## config.mk

```make
export PLATFORM = asap7
export DESIGN_NAME = pipelined_ripple_subtractor
export DESIGN_NICKNAME = d
export VERILOG_FILES = /design/src/rtl/pipelined_ripple_subtractor.sv
export SDC_FILE = /design/constraint.sdc
export NUM_CORES = 1
export LEC_CHECK = 0
export BUFFER_PORTS_ARGS = -buffer_cell BUFx2_ASAP7_75t_R
export CORE_ASPECT_RATIO = 1.4
export CORE_MARGIN = 1
export CORE_UTILIZATION = 45
export CORNER = TC
export DETAILED_ROUTE_END_ITERATION = 8
export PLACE_DENSITY_LB_ADDON = 0.05
export SLEW_MARGIN = 20
export SYNTH_ARGS = -nofsm -noshare
export SYNTH_HDL_FRONTEND = slang
export SYNTH_SLANG_ARGS = --single-unit
```

## constraint.sdc

```tcl
# times in ps, capacitances in fF
create_clock -name clk -period 270 [get_ports clk]
set_input_delay 54 -clock clk [delete_from_list [all_inputs] [get_ports clk]]
set_output_delay 54 -clock clk [all_outputs]
set_load 1 [all_outputs]
```

## src/rtl/pipelined_ripple_subtractor.sv

```systemverilog
// -----------------------------------------------------------------------------
// pipelined_ripple_subtractor
//
// Purpose:
//   Pipelined N-bit ripple-borrow subtractor computing Diff = A - B - Bin
//   (mod 2^WIDTH). A chain of full-subtractor cells is cut every STAGE_BITS
//   bits by a pipeline register, so L = WIDTH / STAGE_BITS stages are used.
//   A beat enters stage 0 on the accepting edge and reaches the output
//   registers L-1 edges later. Flow control is valid/ready with one global
//   stall; bubbles are not collapsed.
//
// Data movement per stage k (bits [k*S +: S], S = STAGE_BITS):
//   - the S-bit slice of A and B is taken from the skew registers of stage k-1
//     (stage 0 takes it from the ports), together with the registered borrow
//   - resolved Diff bits accumulate: stage k holds Diff[(k+1)*S-1:0]
//   - still-unresolved upper operand bits ride along in per-stage registers
//
// Parameters:
//   WIDTH       operand width in bits (>= 2)
//   STAGE_BITS  bits resolved per stage (WIDTH % STAGE_BITS == 0)
//
// Ports:
//   clk        rising-edge clock
//   rst_n      synchronous active-low reset
//   in_valid   operand beat present
//   in_ready   block can accept a beat this cycle (combinational, = ~stall)
//   A, B       minuend, subtrahend
//   Bin        borrow in
//   out_valid  result beat present (last stage valid bit)
//   out_ready  downstream accepts result
//   Diff       A - B - Bin mod 2^WIDTH (last stage register)
//   Ovf        signed overflow, only when SUB_OVERFLOW_EN is defined
//   Bout       borrow out of the MSB; 1 when A < B + Bin (unsigned)
//
// Configuration macro:
//   SUB_OVERFLOW_EN  adds the registered Ovf output, aligned with Diff.
//                    Default build (undefined): no Ovf port, no extra logic.
// -----------------------------------------------------------------------------

// One-bit full subtractor: d = a - b - bi, bo = borrow out.
module full_subtractor (
    input  logic a,
    input  logic b,
    input  logic bi,
    output logic d,
    output logic bo
);
    assign d  = a ^ b ^ bi;
    assign bo = (~a & b) | (~(a ^ b) & bi);
endmodule

module pipelined_ripple_subtractor #(
    parameter int WIDTH      = 8,
    parameter int STAGE_BITS = 2
) (
    input  logic             clk,
    input  logic             rst_n,
    input  logic             in_valid,
    output logic             in_ready,
    input  logic [WIDTH-1:0] A,
    input  logic [WIDTH-1:0] B,
    input  logic             Bin,
    output logic             out_valid,
    input  logic             out_ready,
    output logic [WIDTH-1:0] Diff,
`ifdef SUB_OVERFLOW_EN
    output logic             Ovf,
`endif
    output logic             Bout
);

    localparam int S = STAGE_BITS;
    localparam int L = WIDTH / STAGE_BITS;

    // A valid result that is not taken freezes every stage in the same cycle.
    // An empty output slot never stalls, so bubbles keep draining.
    logic stall;

    assign stall    = out_valid & ~out_ready;
    assign in_ready = ~stall;

    for (genvar k = 0; k < L; k++) begin : g_stage
        localparam int DW = (k + 1) * S;   // Diff bits resolved after this stage
        localparam int RW = WIDTH - DW;    // operand bits still unresolved

        logic [S-1:0]  a_seg;
        logic [S-1:0]  b_seg;
        logic [S-1:0]  d_seg;
        logic [S:0]    bc;                 // borrow chain through this slice
        logic          valid_in;
        logic [DW-1:0] diff_d;

        logic          valid_q;
        logic          borrow_q;
        logic [DW-1:0] diff_q;

        // Per-bit ripple chain inside the slice.
        for (genvar j = 0; j < S; j++) begin : g_bit
            full_subtractor u_fs (
                .a  (a_seg[j]),
                .b  (b_seg[j]),
                .bi (bc[j]),
                .d  (d_seg[j]),
                .bo (bc[j+1])
            );
        end

        if (k == 0) begin : g_src
            // Stage 0 only advances when in_ready is high, so in_valid alone
            // is the accept condition here; otherwise a bubble is loaded.
            assign valid_in = in_valid;
            assign a_seg    = A[S-1:0];
            assign b_seg    = B[S-1:0];
            assign bc[0]    = Bin;
            assign diff_d   = d_seg;
        end else begin : g_src
            assign valid_in = g_stage[k-1].valid_q;
            assign a_seg    = g_stage[k-1].g_ops.a_rem_q[S-1:0];
            assign b_seg    = g_stage[k-1].g_ops.b_rem_q[S-1:0];
            assign bc[0]    = g_stage[k-1].borrow_q;
            assign diff_d   = {d_seg, g_stage[k-1].diff_q};
        end

        // Operand skew registers: the upper, not yet resolved bits of A and B.
        // The last stage has nothing left to carry.
        if (RW > 0) begin : g_ops
            logic [RW-1:0] a_rem_d;
            logic [RW-1:0] b_rem_d;
            logic [RW-1:0] a_rem_q;
            logic [RW-1:0] b_rem_q;

            if (k == 0) begin : g_rem_src
                assign a_rem_d = A[WIDTH-1:S];
                assign b_rem_d = B[WIDTH-1:S];
            end else begin : g_rem_src
                assign a_rem_d = g_stage[k-1].g_ops.a_rem_q[RW+S-1:S];
                assign b_rem_d = g_stage[k-1].g_ops.b_rem_q[RW+S-1:S];
            end

            always_ff @(posedge clk) begin
                if (!rst_n) begin
                    a_rem_q <= '0;
                    b_rem_q <= '0;
                end else if (!stall) begin
                    a_rem_q <= a_rem_d;
                    b_rem_q <= b_rem_d;
                end
            end
        end

        // NOTE: every pipeline register, data included, is cleared by reset so
        // that Diff/Bout read 0 out of reset and no stale beat data survives;
        // these are flops, not a memory array, so the reset costs nothing odd.
        // NOTE: sequential state uses non-blocking assignments so that every
        // stage samples its predecessor's pre-edge value, which is what makes
        // the registers behave as a shift pipeline.
        always_ff @(posedge clk) begin
            if (!rst_n) begin
                valid_q  <= 1'b0;
                borrow_q <= 1'b0;
                diff_q   <= '0;
            end else if (!stall) begin
                valid_q  <= valid_in;
                borrow_q <= bc[S];
                diff_q   <= diff_d;
            end
        end

`ifdef SUB_OVERFLOW_EN
        // The operand MSBs arrive at the last stage through the skew registers,
        // so overflow is formed there from the MSB slice and registered with Diff.
        if (k == L - 1) begin : g_ovf
            logic ovf_q;

            always_ff @(posedge clk) begin
                if (!rst_n) begin
                    ovf_q <= 1'b0;
                end else if (!stall) begin
                    ovf_q <= (a_seg[S-1] ^ b_seg[S-1]) & (a_seg[S-1] ^ d_seg[S-1]);
                end
            end
        end
`endif
    end

    // Outputs come straight from the last stage registers.
    assign out_valid = g_stage[L-1].valid_q;
    assign Diff      = g_stage[L-1].diff_q;
    assign Bout      = g_stage[L-1].borrow_q;
`ifdef SUB_OVERFLOW_EN
    assign Ovf       = g_stage[L-1].g_ovf.ovf_q;
`endif

endmodule

```

==> summary by stage, run 1 <==
Drt
The final routed wirelength across all metal layers is 575 um. Across all layers, the routed design uses 2,167 vias. In this run, the number of DRC markers left after iteration 0 of detailed routing was 64. The length of routed M4 wiring is 34 um. Detailed routing placed a total of 276 um of wire on M3. The detailed router put a total of 244 um of wire on M2.

Once detail routing completed, the nets flagged for antenna violations numbered 0. The routed via count divided by cell count is 6.07. The final routed DRC violation total is 0.

After detailed routing, the average wire length per cell comes to 1.61 um. The number of iterations in the first detailed-routing pass is 3.

Floorplanning
The die width is 9.47 um. The placeable core area is 75.9 sq um. Once the floorplan was initialized, standard cells occupied 46.3% of the core. The floorplan has 38 rows. The number of top-level pins is 32. The die span in y is 12.5 um. The die covers 118 sq um.

Yosys
When the netlist entered floorplanning its net count stood at 280. The synthesized design devotes to its leading area cell type 43.2% of total area. After technology mapping, the gate count stands at 251. The dominant cell type by area after synthesis is DFFHQNx1. The post-synthesis sequential element count is 52. For this run, the number of Yosys warnings is 1. For this run, the register share of the synthesized area comes to 43.2%. The synthesized netlist occupies a cell area of 35.1 sq um. The distinct cell type count after synthesis is 13. The average cell area after synthesis is 0.140 sq um.

By area the synthesized netlist is led by DFFHQNx1 43%, OAI21x1 17%, OA211x2 10%.

Setup path
The kind of critical path is reg -> out. The worst stage delay on the critical path is 89 ps. The register-to-register setup slack is 47 ps. STA classifies the critical path endpoint as an output pin.

The startpoint identified for the worst register-to-register timing path is g_stage[2].g_ops.b_rem_q[0]$_SDFFE_PN0N_. The critical path goes through BUFx24 -> INVx3 -> BUFx3. The maximum fanout along the worst path is 12. For the worst setup path, the data arrival time is 207 ps. The worst setup path is launched from a register. Among all stages on the critical path, the largest delay is contributed by DFFHQNx3. The critical path data required time is 216 ps. The start point of the critical path is out_valid$_SDFFE_PN0N_.

Place
The detailed placement HPWL is 331 um. The number of cells after detailed placement is 339. Routability-driven placement finished with a final weighted congestion of 0.498. Before CTS, the worst setup slack after placement is 48.7 ps. During placement, the flow inserted port buffers numbering 31.

Clocking
The hold-fix buffer count after cts is 0. In this run, CTS created clock tree buffers numbering 5. The clock drives 52 sinks.

The H-tree depth is 2. The clock tree buffer depth is 2. The clock input transition at the sequential cells of the worst setup and hold paths is 44 ps.

The cell sitting at the root of the clock tree is a BUFx2. Clock latency on the worst-skew pair, taken at its later pin, is 57 ps. TritonCTS built the clock tree.

Timing
The actual transition at the worst max-transition pin is 106 ps. The number of hold violations in the final report is 0. The worst clock skew is 5.17 ps. After layout, the worst setup slack is 9.20 ps. The clock period could shrink to 261 ps. The final max-slew violation count is 0. Setup repair after global routing left no endpoint under its margin. Static timing analysis puts the maximum clock frequency at 3830 MHz.

The headroom to the max-slew limit is 66.8%. The final period utilization is 96.6%. The number of failing setup endpoints in the final timing report is 0.

Finish
The antenna diode count is 0. The area added between synthesis and finish is 14.2%. The utilization of the core after routing is 52.8%. The share of final-layout standard cells stronger than drive strength 1 is 31.0%. The non-filler instance count after layout is 357. Leaving out fill and tap cells, the most frequent cells in the layout are 51 x DFFHQNx1, 51 x OAI21x1, 41 x INVx1, 36 x BUFx2, 30 x OA211x2.

The number of nets in the layout is 309.

Global route
For this run, the total global-route usage over all layers was measured as 6.33%. The total global routing overflow is 0. Entering global routing, the biggest net connects 42 pins. The via count of the first global-routing pass is 2,154. The first global-routing pass estimated 966 um of wire.

Flow run
The tool flagged a number of max-cap violations equal to 0.

Run status
The flow ran to the end, and the final reports show no timing, DRC or antenna violations.

Power and ir drop
The worst IR drop on VDD is 2700 uV. The power per cell area is 11,100 nW/um^2. The static leakage power is 35.0 nW.

Worst hold path
The startpoint identified for the worst hold timing path is B[4]. The tightest min-delay check is of the in -> reg type.
synth_stat cells:
cell / n
AOI21x1: 22
BUFx3: 6
OR3x1: 21
OA211x2: 30
BUFx12f: 1
INVx1: 42
OR2x6: 1
DFFHQNx1: 52
BUFx4f: 3
BUFx2: 10
OAI21x1: 51
BUFx6f: 4
FAx1: 8
cell families (layout without fill, tap and decap cells):
group	Yosys count	in the layout	share of synthesized area (%)
AOI/OAI and AO/OA	103	103	34.2
DFF	52	52	43.2
and+or+nand+nor	22	23	5.73
buffers and inverters	66	95	12.2
adders and majority gates	8	8	4.65
worst paths after layout:
| check | endpoint | cells past startpoint |
|---|---|---|
| setup / recovery | out_valid | 3 |
| hold / removal | g_stage[0].g_ops.b_rem_q[2]$_SDFFE_PN0N_ | 3 |
| setup reg to reg | Diff[7]$_SDFFE_PN0N_ | 6 |
| hold reg to reg | out_valid$_SDFFE_PN0N_ | 1 |
metal layers:
layer	global-route usage (%)	part of all wire, %
M2	14.0	42
M4	2.19	5.9
M7	0	0
M5	2.07	3.3
M3	12.7	48
M6	0	0
state kept, by name (all words and copies together), names as in the netlist:
signal                 flops
Bout                       1
Diff                       8
g_stage.borrow_q           3
g_stage.diff_q            12
g_stage.g_ops.a_rem_q     12
g_stage.g_ops.b_rem_q     12
g_stage.valid_q            3
out_valid                  1
where the power goes:
| group | internal, mW | switching (mW) |
|---|---|---|
| logic | 0.0397 | 0.0455 |
| registers | 0.247 | 0.0108 |
| clock network | 0.0329 | 0.0684 |
final cells by class:
| type | instances | area (sq um) |
|---|---|---|
| tap | 76 | 2.22 |
| clock buffer | 8 | 0.627 |
| fill | 415 | 35.8 |
| sequential | 52 | 15.2 |
| inverter | 42 | 1.87 |
| timing repair buffer | 45 | 4.45 |
| multi-input combinational | 134 | 15.7 |
timing repair:
| item | 4_1_cts | 5_1_grt |
|---|---|---|
| setup endpoints to repair | 2 | 2 |
| cloned | 1 | 2 |
| resized for setup | 5 | 0 |
| pin swaps | 1 | 1 |
| setup buffers | 1 | 6 |
stage by stage:
step	hold WS (ps)	TNS, ps	area (sq um)	total power [mW]
6_report	6.79	0	40.1	0.445
5_1_grt	3.02	0	40.1	0.459
4_1_cts	5.43	-4.92	39.2	0.446
3_5_place_dp	53.5	0	38.0	0.351
3_3_place_gp	53.4	0	38.0	0.350
2_1_floorplan	51.9	0	35.1	0.337
worst max-delay path: cells and delay by family, from the launching register on:
kind	cells	cell delay (ps)
buffers and inverters	3	60
flip-flops	1	89
(Power assumes the default switching activity.)
==> run 2: changes to the inputs <==
Settings changed: PLACE_DENSITY from default to 0.67, PLACE_DENSITY_LB_ADDON 0.05 to default.
==> run 2 against run 1 <==
  * Combinational power fell by 4.6%
  * Clock power about the same
  * Total power shrank 1.7%
  * Highest routed layer unchanged
  * Critical endpoint unchanged
  * Via count down 4.8%
  * Utilization shrank 1.8 points
  * Largest cell class unchanged
==> summary by stage, run 2 (synthesized netlist as in run 1, its figures left out) <==
Drt
The length of routed M4 wiring was 32 um (-5.9%). The number of iterations in the first detailed-routing pass is 4 (+1). The final routed wire length divided by cell count is 1.48 um (-8.2%). The final routed wirelength across all metal layers is 519 um (-9.7%). The routed via count divided by cell count was 5.88 (-3.2%). The routed length on M2 is 208 um (-15%). The count of routing violations after the opening detailed-route iteration is 108 (+69%). The total number of vias is 2,063 (-4.8%). The final routed DRC violation total is 0 (unchanged). The M3 layer wire length in the routed design is 260 um (-5.8%). The number of antenna-violating nets in the routed design is 0 (unchanged).

Finish
The antenna diode count is 0 (unchanged). In the layout the commonest cells are 51 x DFFHQNx1, 51 x OAI21x1, 42 x INVx1, 38 x BUFx2, 30 x OA211x2. The largest registers in the layout are g_stage.diff_q (12), g_stage.g_ops.a_rem_q (12), g_stage.g_ops.b_rem_q (12).

The area growth from synthesis to layout is 10.4%. The share of final-layout standard cells stronger than drive strength 1 is 29.1% (-1.9 points). The number of nets in the layout is 303 (-1.9%).

Timing
The fmax came to 3840 MHz (+0.26%). The final max-slew violation count is 0 (unchanged). Setup repair after global routing could not meet its margin everywhere. The headroom to the max-slew limit is 67.7% (+0.89 points). The number of hold violations in the final report came to 0 (unchanged). The number of failing setup endpoints in the final timing report is 0 (unchanged). The final setup TNS is 0 ps (unchanged).

The minimum clock period after layout is 260 ps (-0.682 ps). The final period utilization is 96.3% (-0.25 points). The worst clock skew is 6.03 ps (+0.861 ps). The final-layout worst hold slack is 6.30 ps (-0.492 ps). The actual transition at the worst max-transition pin is 103 ps (-2.84 ps).

Clocking
The clock input transition at the sequential cells of the worst setup and hold paths is 45 ps (about the same). The H-tree depth is 2 (unchanged). The TritonCTS buffer count is 5 (unchanged).

The root buffer cell chosen for the clock tree is BUFx2. The clock latency reported for the late side of the worst-skew pair was 57 ps (about the same). The TritonCTS clock tree is done. The clock tree buffer depth is 2 (unchanged).

The total number of clock tree sinks is 52 (unchanged).

Floorplanning
The row count is 38 (unchanged). The number of top-level pins is 32 (unchanged). The die width is 9.47 um (unchanged).

The full die area is 118 sq um (unchanged). The die span in y is 12.5 um (unchanged). The placeable core area was 75.9 sq um (unchanged).

The effective utilization at floorplan is 46.3% (unchanged).

Power and ir drop
The internal power of the cells is 0.314 mW (-1.9%). The fraction of power spent switching nets is 28.2% (+0.19 points). The part of the power in combinational logic was 18.6% (-0.6 points).

The part of the total power dissipated in sequential elements came to 59.0% (+0.9 points). The worst IR drop on VDD came to 2590 uV (-4.0%). The power per cell area is 11,300 nW/um^2 (+1.7%). The static leakage power came to 31.1 nW (-11%). The portion of total power attributed to the clock network is 22.4% (-0.4 points). The net switching power of the design came to 0.123 mW (-1.0%).

Setup path
The critical path starts at out_valid$_SDFFE_PN0N_. The data arrival time of the worst path was 206 ps (about the same). The kind of launch point of the worst setup path is a register.

In this run the critical register-to-register path is launched from out_valid$_SDFFE_PN0N_. In this run the critical register-to-register path is captured at g_stage[0].g_ops.a_rem_q[4]$_SDFFE_PN0N_. The worst stage delay on the critical path came to 82 ps (-6 ps). STA classifies the critical path endpoint as an output pin. The family with the most delay on the worst path is flip-flops. The critical path data required time is 216 ps (about the same). The maximum fanout along the worst path is 11 (-1). Walking the worst path, the cells encountered are BUFx4f -> INVx1 -> BUFx2. The kind of critical path is reg -> out. The number of buffer and inverter stages on the critical path is 3 (unchanged). The register-to-register setup slack is 33 ps (-13 ps). The slowest stage of the critical path is the DFFHQNx3 cell. The number of cells on the worst reg-to-reg path is 4 (-2).

Run status
The flow ran to the end, and the final reports show no timing, DRC or antenna violations.

Global route
The global-route total usage across every layer came to 6.04% (-0.29 points). The pin count of the biggest net entering global routing is 46 (+9.5%). The first-pass GRT wire length is 926 um (-4.1%). The total global routing overflow is 0 (unchanged). The via count of the first global-routing pass was 2,116 (-1.8%).

Place
The routability-driven placement congestion ratio is 0.504 (+1.2%). The count of buffers inserted at the top-level ports is 31 (unchanged). The detailed placement HPWL is 348 um (+5.0%).

Worst hold path
The number of stages on the worst hold path is 3 (unchanged). In this run the worst hold path is classified as in -> reg. The destination of the worst hold path is g_stage[0].g_ops.b_rem_q[5]$_SDFFE_PN0N_.

The beginning of the worst hold path is B[7].

Flow run
The number of max-cap violations is 0 (unchanged).
-- run 2: final cells by class --
class                   count  area, sq um
clock buffers               8        0.583
fillers                   413         37.1
inverters                  42         1.84
multi-input cells         133         15.7
flip-flops and latches     52         15.2
well taps                  76         2.22
repair buffers             40         3.27
-- run 2: worst max path at each step --
stage | endpoint | slack, ps | cells after the start
finish | out_valid | 10 | 3
CTS | out_valid | 3 | 3
floorplan | g_stage[1].diff_q[3]$_SDFFE_PN0N_ | 64 | 6
global route | out_valid | -0.6 | 3
global placement | g_stage[0].diff_q[1]$_SDFFE_PN0N_ | 53 | 7
detailed placement | g_stage[0].diff_q[1]$_SDFFE_PN0N_ | 49 | 7
-- run 2: repair_timing --
item	CTS	global route
setup buffers	1	0
gates resized for setup	0	2
hold buffers	0	0
pin swaps	0	1
endpoints found under the setup margin	1	2
-- run 2: per-stage QoR --
step	power [mW]	cells	util [%]	setup WS [ps]	cell area, sq um
floorplan	0.337	251	-	63.6	35.1
global placement	0.350	342	50.1	52.7	38.0
detailed placement	0.350	342	50.1	49.1	38.0
CTS	0.441	351	51.0	3.09	38.7
global route	0.452	351	51.1	-0.599	38.8
finish	0.437	351	51.1	9.88	38.8
-- run 2: power by group through the flow --
| stage | Combinational [mW] | Sequential (mW) | Clock, mW |
|---|---|---|---|
| finish | 0.0813 | 0.258 | 0.0980 |
| floorplan | 0.0693 | 0.267 | 0 |
| detailed placement | 0.0819 | 0.268 | 0 |
| global route | 0.0869 | 0.259 | 0.106 |
| global placement | 0.0811 | 0.268 | 0 |
| CTS | 0.0823 | 0.258 | 0.101 |
-- run 2: layer usage --
metal | up-vias | global-route usage, % | share of wire, %
M1 | 870 | - | -
M2 | 1109 | 13.0 | 40
M3 | 65 | 11.8 | 50
M4 | 19 | 2.15 | 6.2
M5 | 0 | 2.69 | 3.5
M6 | 0 | 0 | 0
M7 | - | 0 | 0
-- run 2: worst min-delay path, cell delays in order --
cell and delay [ps]:
BUFx2 16, OAI21x1 7, AOI21x1 8
==> run 3: changes to the inputs <==
Settings changed: MAX_ROUTING_LAYER from default to M5.
==> run 3 against run 2 <==
  * First-iteration DRC count fell by 39%
  * Total power rose by 2.1%
  * Final cell count rose by 2.0%
  * Sequential share of layout area fell by 1.6 points
==> summary by stage, run 3 (synthesized netlist as in run 1, its figures left out) <==
Timing
The headroom to the max-slew limit is 69.1% (+1.4 points). The post-layout worst setup margin is 7.51 ps (-2.37 ps). The minimum clock period after layout was 262 ps (+2.37 ps).

The actual transition at the worst max-transition pin was 99.0 ps (-4.49 ps). The final setup TNS was 0 ps (unchanged). The number of failing setup endpoints in the final timing report was 0 (unchanged). The final-layout worst hold slack is 6.29 ps (-0.0113 ps).

The final max-slew violation count was 0 (unchanged). The fmax is 3810 MHz (-0.90%). The worst clock skew came to 5.08 ps (-0.958 ps). The number of hold violations in the final report came to 0 (unchanged). Setup repair after global routing left no endpoint under its margin. The final period utilization is 97.2% (+0.88 points).

Clocking
The clock input transition at the sequential cells of the worst setup and hold paths is 44 ps (-2 ps). The H-tree depth is 2 (unchanged). The hold-fix buffer count after cts is 0 (unchanged). TritonCTS built the clock tree.

The master cell of the clock root buffer is BUFx2. The clock tree buffer depth was 2 (unchanged). The total number of clock tree sinks came to 52 (unchanged).

The clock latency reported for the late side of the worst-skew pair came to 57 ps (about the same). The TritonCTS buffer count is 5 (unchanged).

Drt
The final routed wirelength across all metal layers was 590 um (+14%). The total number of vias is 2,203 (+6.8%). The final routed wire length divided by cell count is 1.65 um (+11%).

The number of antenna-violating nets in the routed design was 0 (unchanged). The routed via count divided by cell count is 6.15 (+4.7%). The count of routing violations after the opening detailed-route iteration came to 66 (-39%). The final routed DRC violation total is 0 (unchanged).

The number of iterations in the first detailed-routing pass is 4 (unchanged).

Setup path
The end of the worst register-to-register path is g_stage[0].g_ops.b_rem_q[5]$_SDFFE_PN0N_. The worst stage delay on the critical path came to 88 ps (+5 ps). The data arrival time of the worst path is 208 ps (+2 ps).

The register-to-register setup slack is 33 ps (about the same). The worst reg2reg path startpoint is out_valid$_SDFFE_PN0N_. The number of buffer and inverter stages on the critical path is 1 (-2). The kind of launch point of the worst setup path is a register. The slowest stage of the critical path belongs to the cell DFFHQNx3. On the critical path the largest part of the delay comes from flip-flops. The critical path data required time came to 216 ps (about the same). The maximum fanout along the worst path is 8 (-3). The number of cells on the worst reg-to-reg path was 5 (+1). By startpoint and endpoint, the worst setup path is classified as reg -> out. The critical path capture point type is an output pin. Traced cell by cell, the critical path runs through OR2x6 -> BUFx2.

Global route
The global-route total usage across every layer came to 8.46% (+2.4 points). The pin count of the biggest net entering global routing is 39 (-15%). The via count of the first global-routing pass came to 2,135 (+0.90%). The first-pass GRT wire length is 975 um (+5.3%).

The total global routing overflow came to 0 (unchanged).

Finish
The share of final-layout standard cells stronger than drive strength 1 came to 31.2% (+2.1 points). In the final layout, the registers with the most flip-flops are g_stage.diff_q (12), g_stage.g_ops.a_rem_q (12), g_stage.g_ops.b_rem_q (12). The utilization of the core after routing is 53.2% (+2.1 points). The finished layout cell area was 40.4 sq um (+4.2%). The non-filler instance count after layout is 358 (+2.0%). Relative to the synthesized area, the layout overhead comes to 15.0%. In the layout the commonest cells are 51 x DFFHQNx1, 51 x OAI21x1, 41 x INVx1, 38 x BUFx2, 30 x OA211x2. The antenna diode count is 0 (unchanged). The number of nets in the layout came to 310 (+2.3%).

Run status
The flow ran to the end, and the final reports show no timing, DRC or antenna violations.

Floorplanning
The row count is 38 (unchanged). The effective utilization at floorplan came to 46.3% (unchanged). The placeable core area was 75.9 sq um (unchanged). The die span in y is 12.5 um (unchanged). The full die area is 118 sq um (unchanged). The die width is 9.47 um (unchanged). The number of top-level pins is 32 (unchanged).

Worst hold path
The worst min-delay path class is in -> reg. The startpoint identified for the worst hold timing path is A[4]. The path with the worst hold slack has its endpoint at g_stage[0].g_ops.a_rem_q[2]$_SDFFE_PN0N_. The number of stages on the worst hold path was 3 (unchanged).

Power and ir drop
The power per cell area was 11,100 nW/um^2 (-2.0%). The static leakage power is 35.6 nW (+15%). The overall power consumption is 0.447 mW (+2.1%). The worst IR drop on VDD is 3100 uV (+20%).

Place
The detailed placement HPWL is 335 um (-3.8%). The count of buffers inserted at the top-level ports is 31 (unchanged). The routability-driven placement congestion ratio is 0.522 (+3.7%). The pre-CTS setup slack is 50.6 ps (+1.51 ps). The number of cells after detailed placement is 340 (-0.58%).

The post-placement cell area was 38.2 sq um (+0.31%).

Flow run
The number of max-cap violations was 0 (unchanged).
-- run 3: changes by cell type in the layout (fill, tap and decap cells not counted) --
cell	before	now
INVx1	42	41
BUFx6f	3	2
BUFx16f	0	3
BUFx24	0	1
BUFx3	6	9
OR2x2	0	1
INVx2	0	1
-- run 3: worst min-delay path, cell delays in order --
cell	delay [ps]
BUFx2	15
OAI21x1	7
AOI21x1	8
-- run 3: worst max-delay path by stage --
stage	start	end	slack (ps)	cells past startpoint
6_report	out_valid$_SDFFE_PN0N_	in_ready	8	2
5_1_grt	out_valid$_SDFFE_PN0N_	in_ready	0.8	2
4_1_cts	out_valid$_SDFFE_PN0N_	in_ready	0.5	2
3_5_place_dp	A[0]	g_stage[0].diff_q[1]$_SDFFE_PN0N_	51	7
3_3_place_gp	out_valid$_SDFFE_PN0N_	out_valid	51	3
2_1_floorplan	g_stage[0].g_ops.b_rem_q[0]$_SDFFE_PN0N_	g_stage[1].diff_q[3]$_SDFFE_PN0N_	64	6
-- run 3: area by class of cell --
cell class | instances | area, sq um
flip-flops and latches | 52 | 15.2
repair buffers | 46 | 4.74
multi-input cells | 134 | 15.7
well taps | 76 | 2.22
fillers | 430 | 35.5
clock buffers | 8 | 0.627
inverters | 42 | 1.85
-- run 3: where the power goes --
group / switching [mW] / internal (mW)
sequential: 0.0109 / 0.247
clock: 0.0687 / 0.0328
combinational: 0.0461 / 0.0406
total: 0.126 / 0.321
-- run 3: timing repair --
action	in CTS	in global routing
pin swaps	1	1
resized for setup	0	1
setup buffers	2	4
gates cloned	2	2
setup endpoints to repair	1	2
-- run 3: per-layer routing --
metal / wire, um / global-route usage (%) / part of all wire, %
M5: 21 / 2.61 / 3.6
M3: 304 / 13.2 / 52
M2: 233 / 13.9 / 39
M4: 31 / 1.87 / 5.3
M7: 0 / - / 0
M6: 0 / - / 0
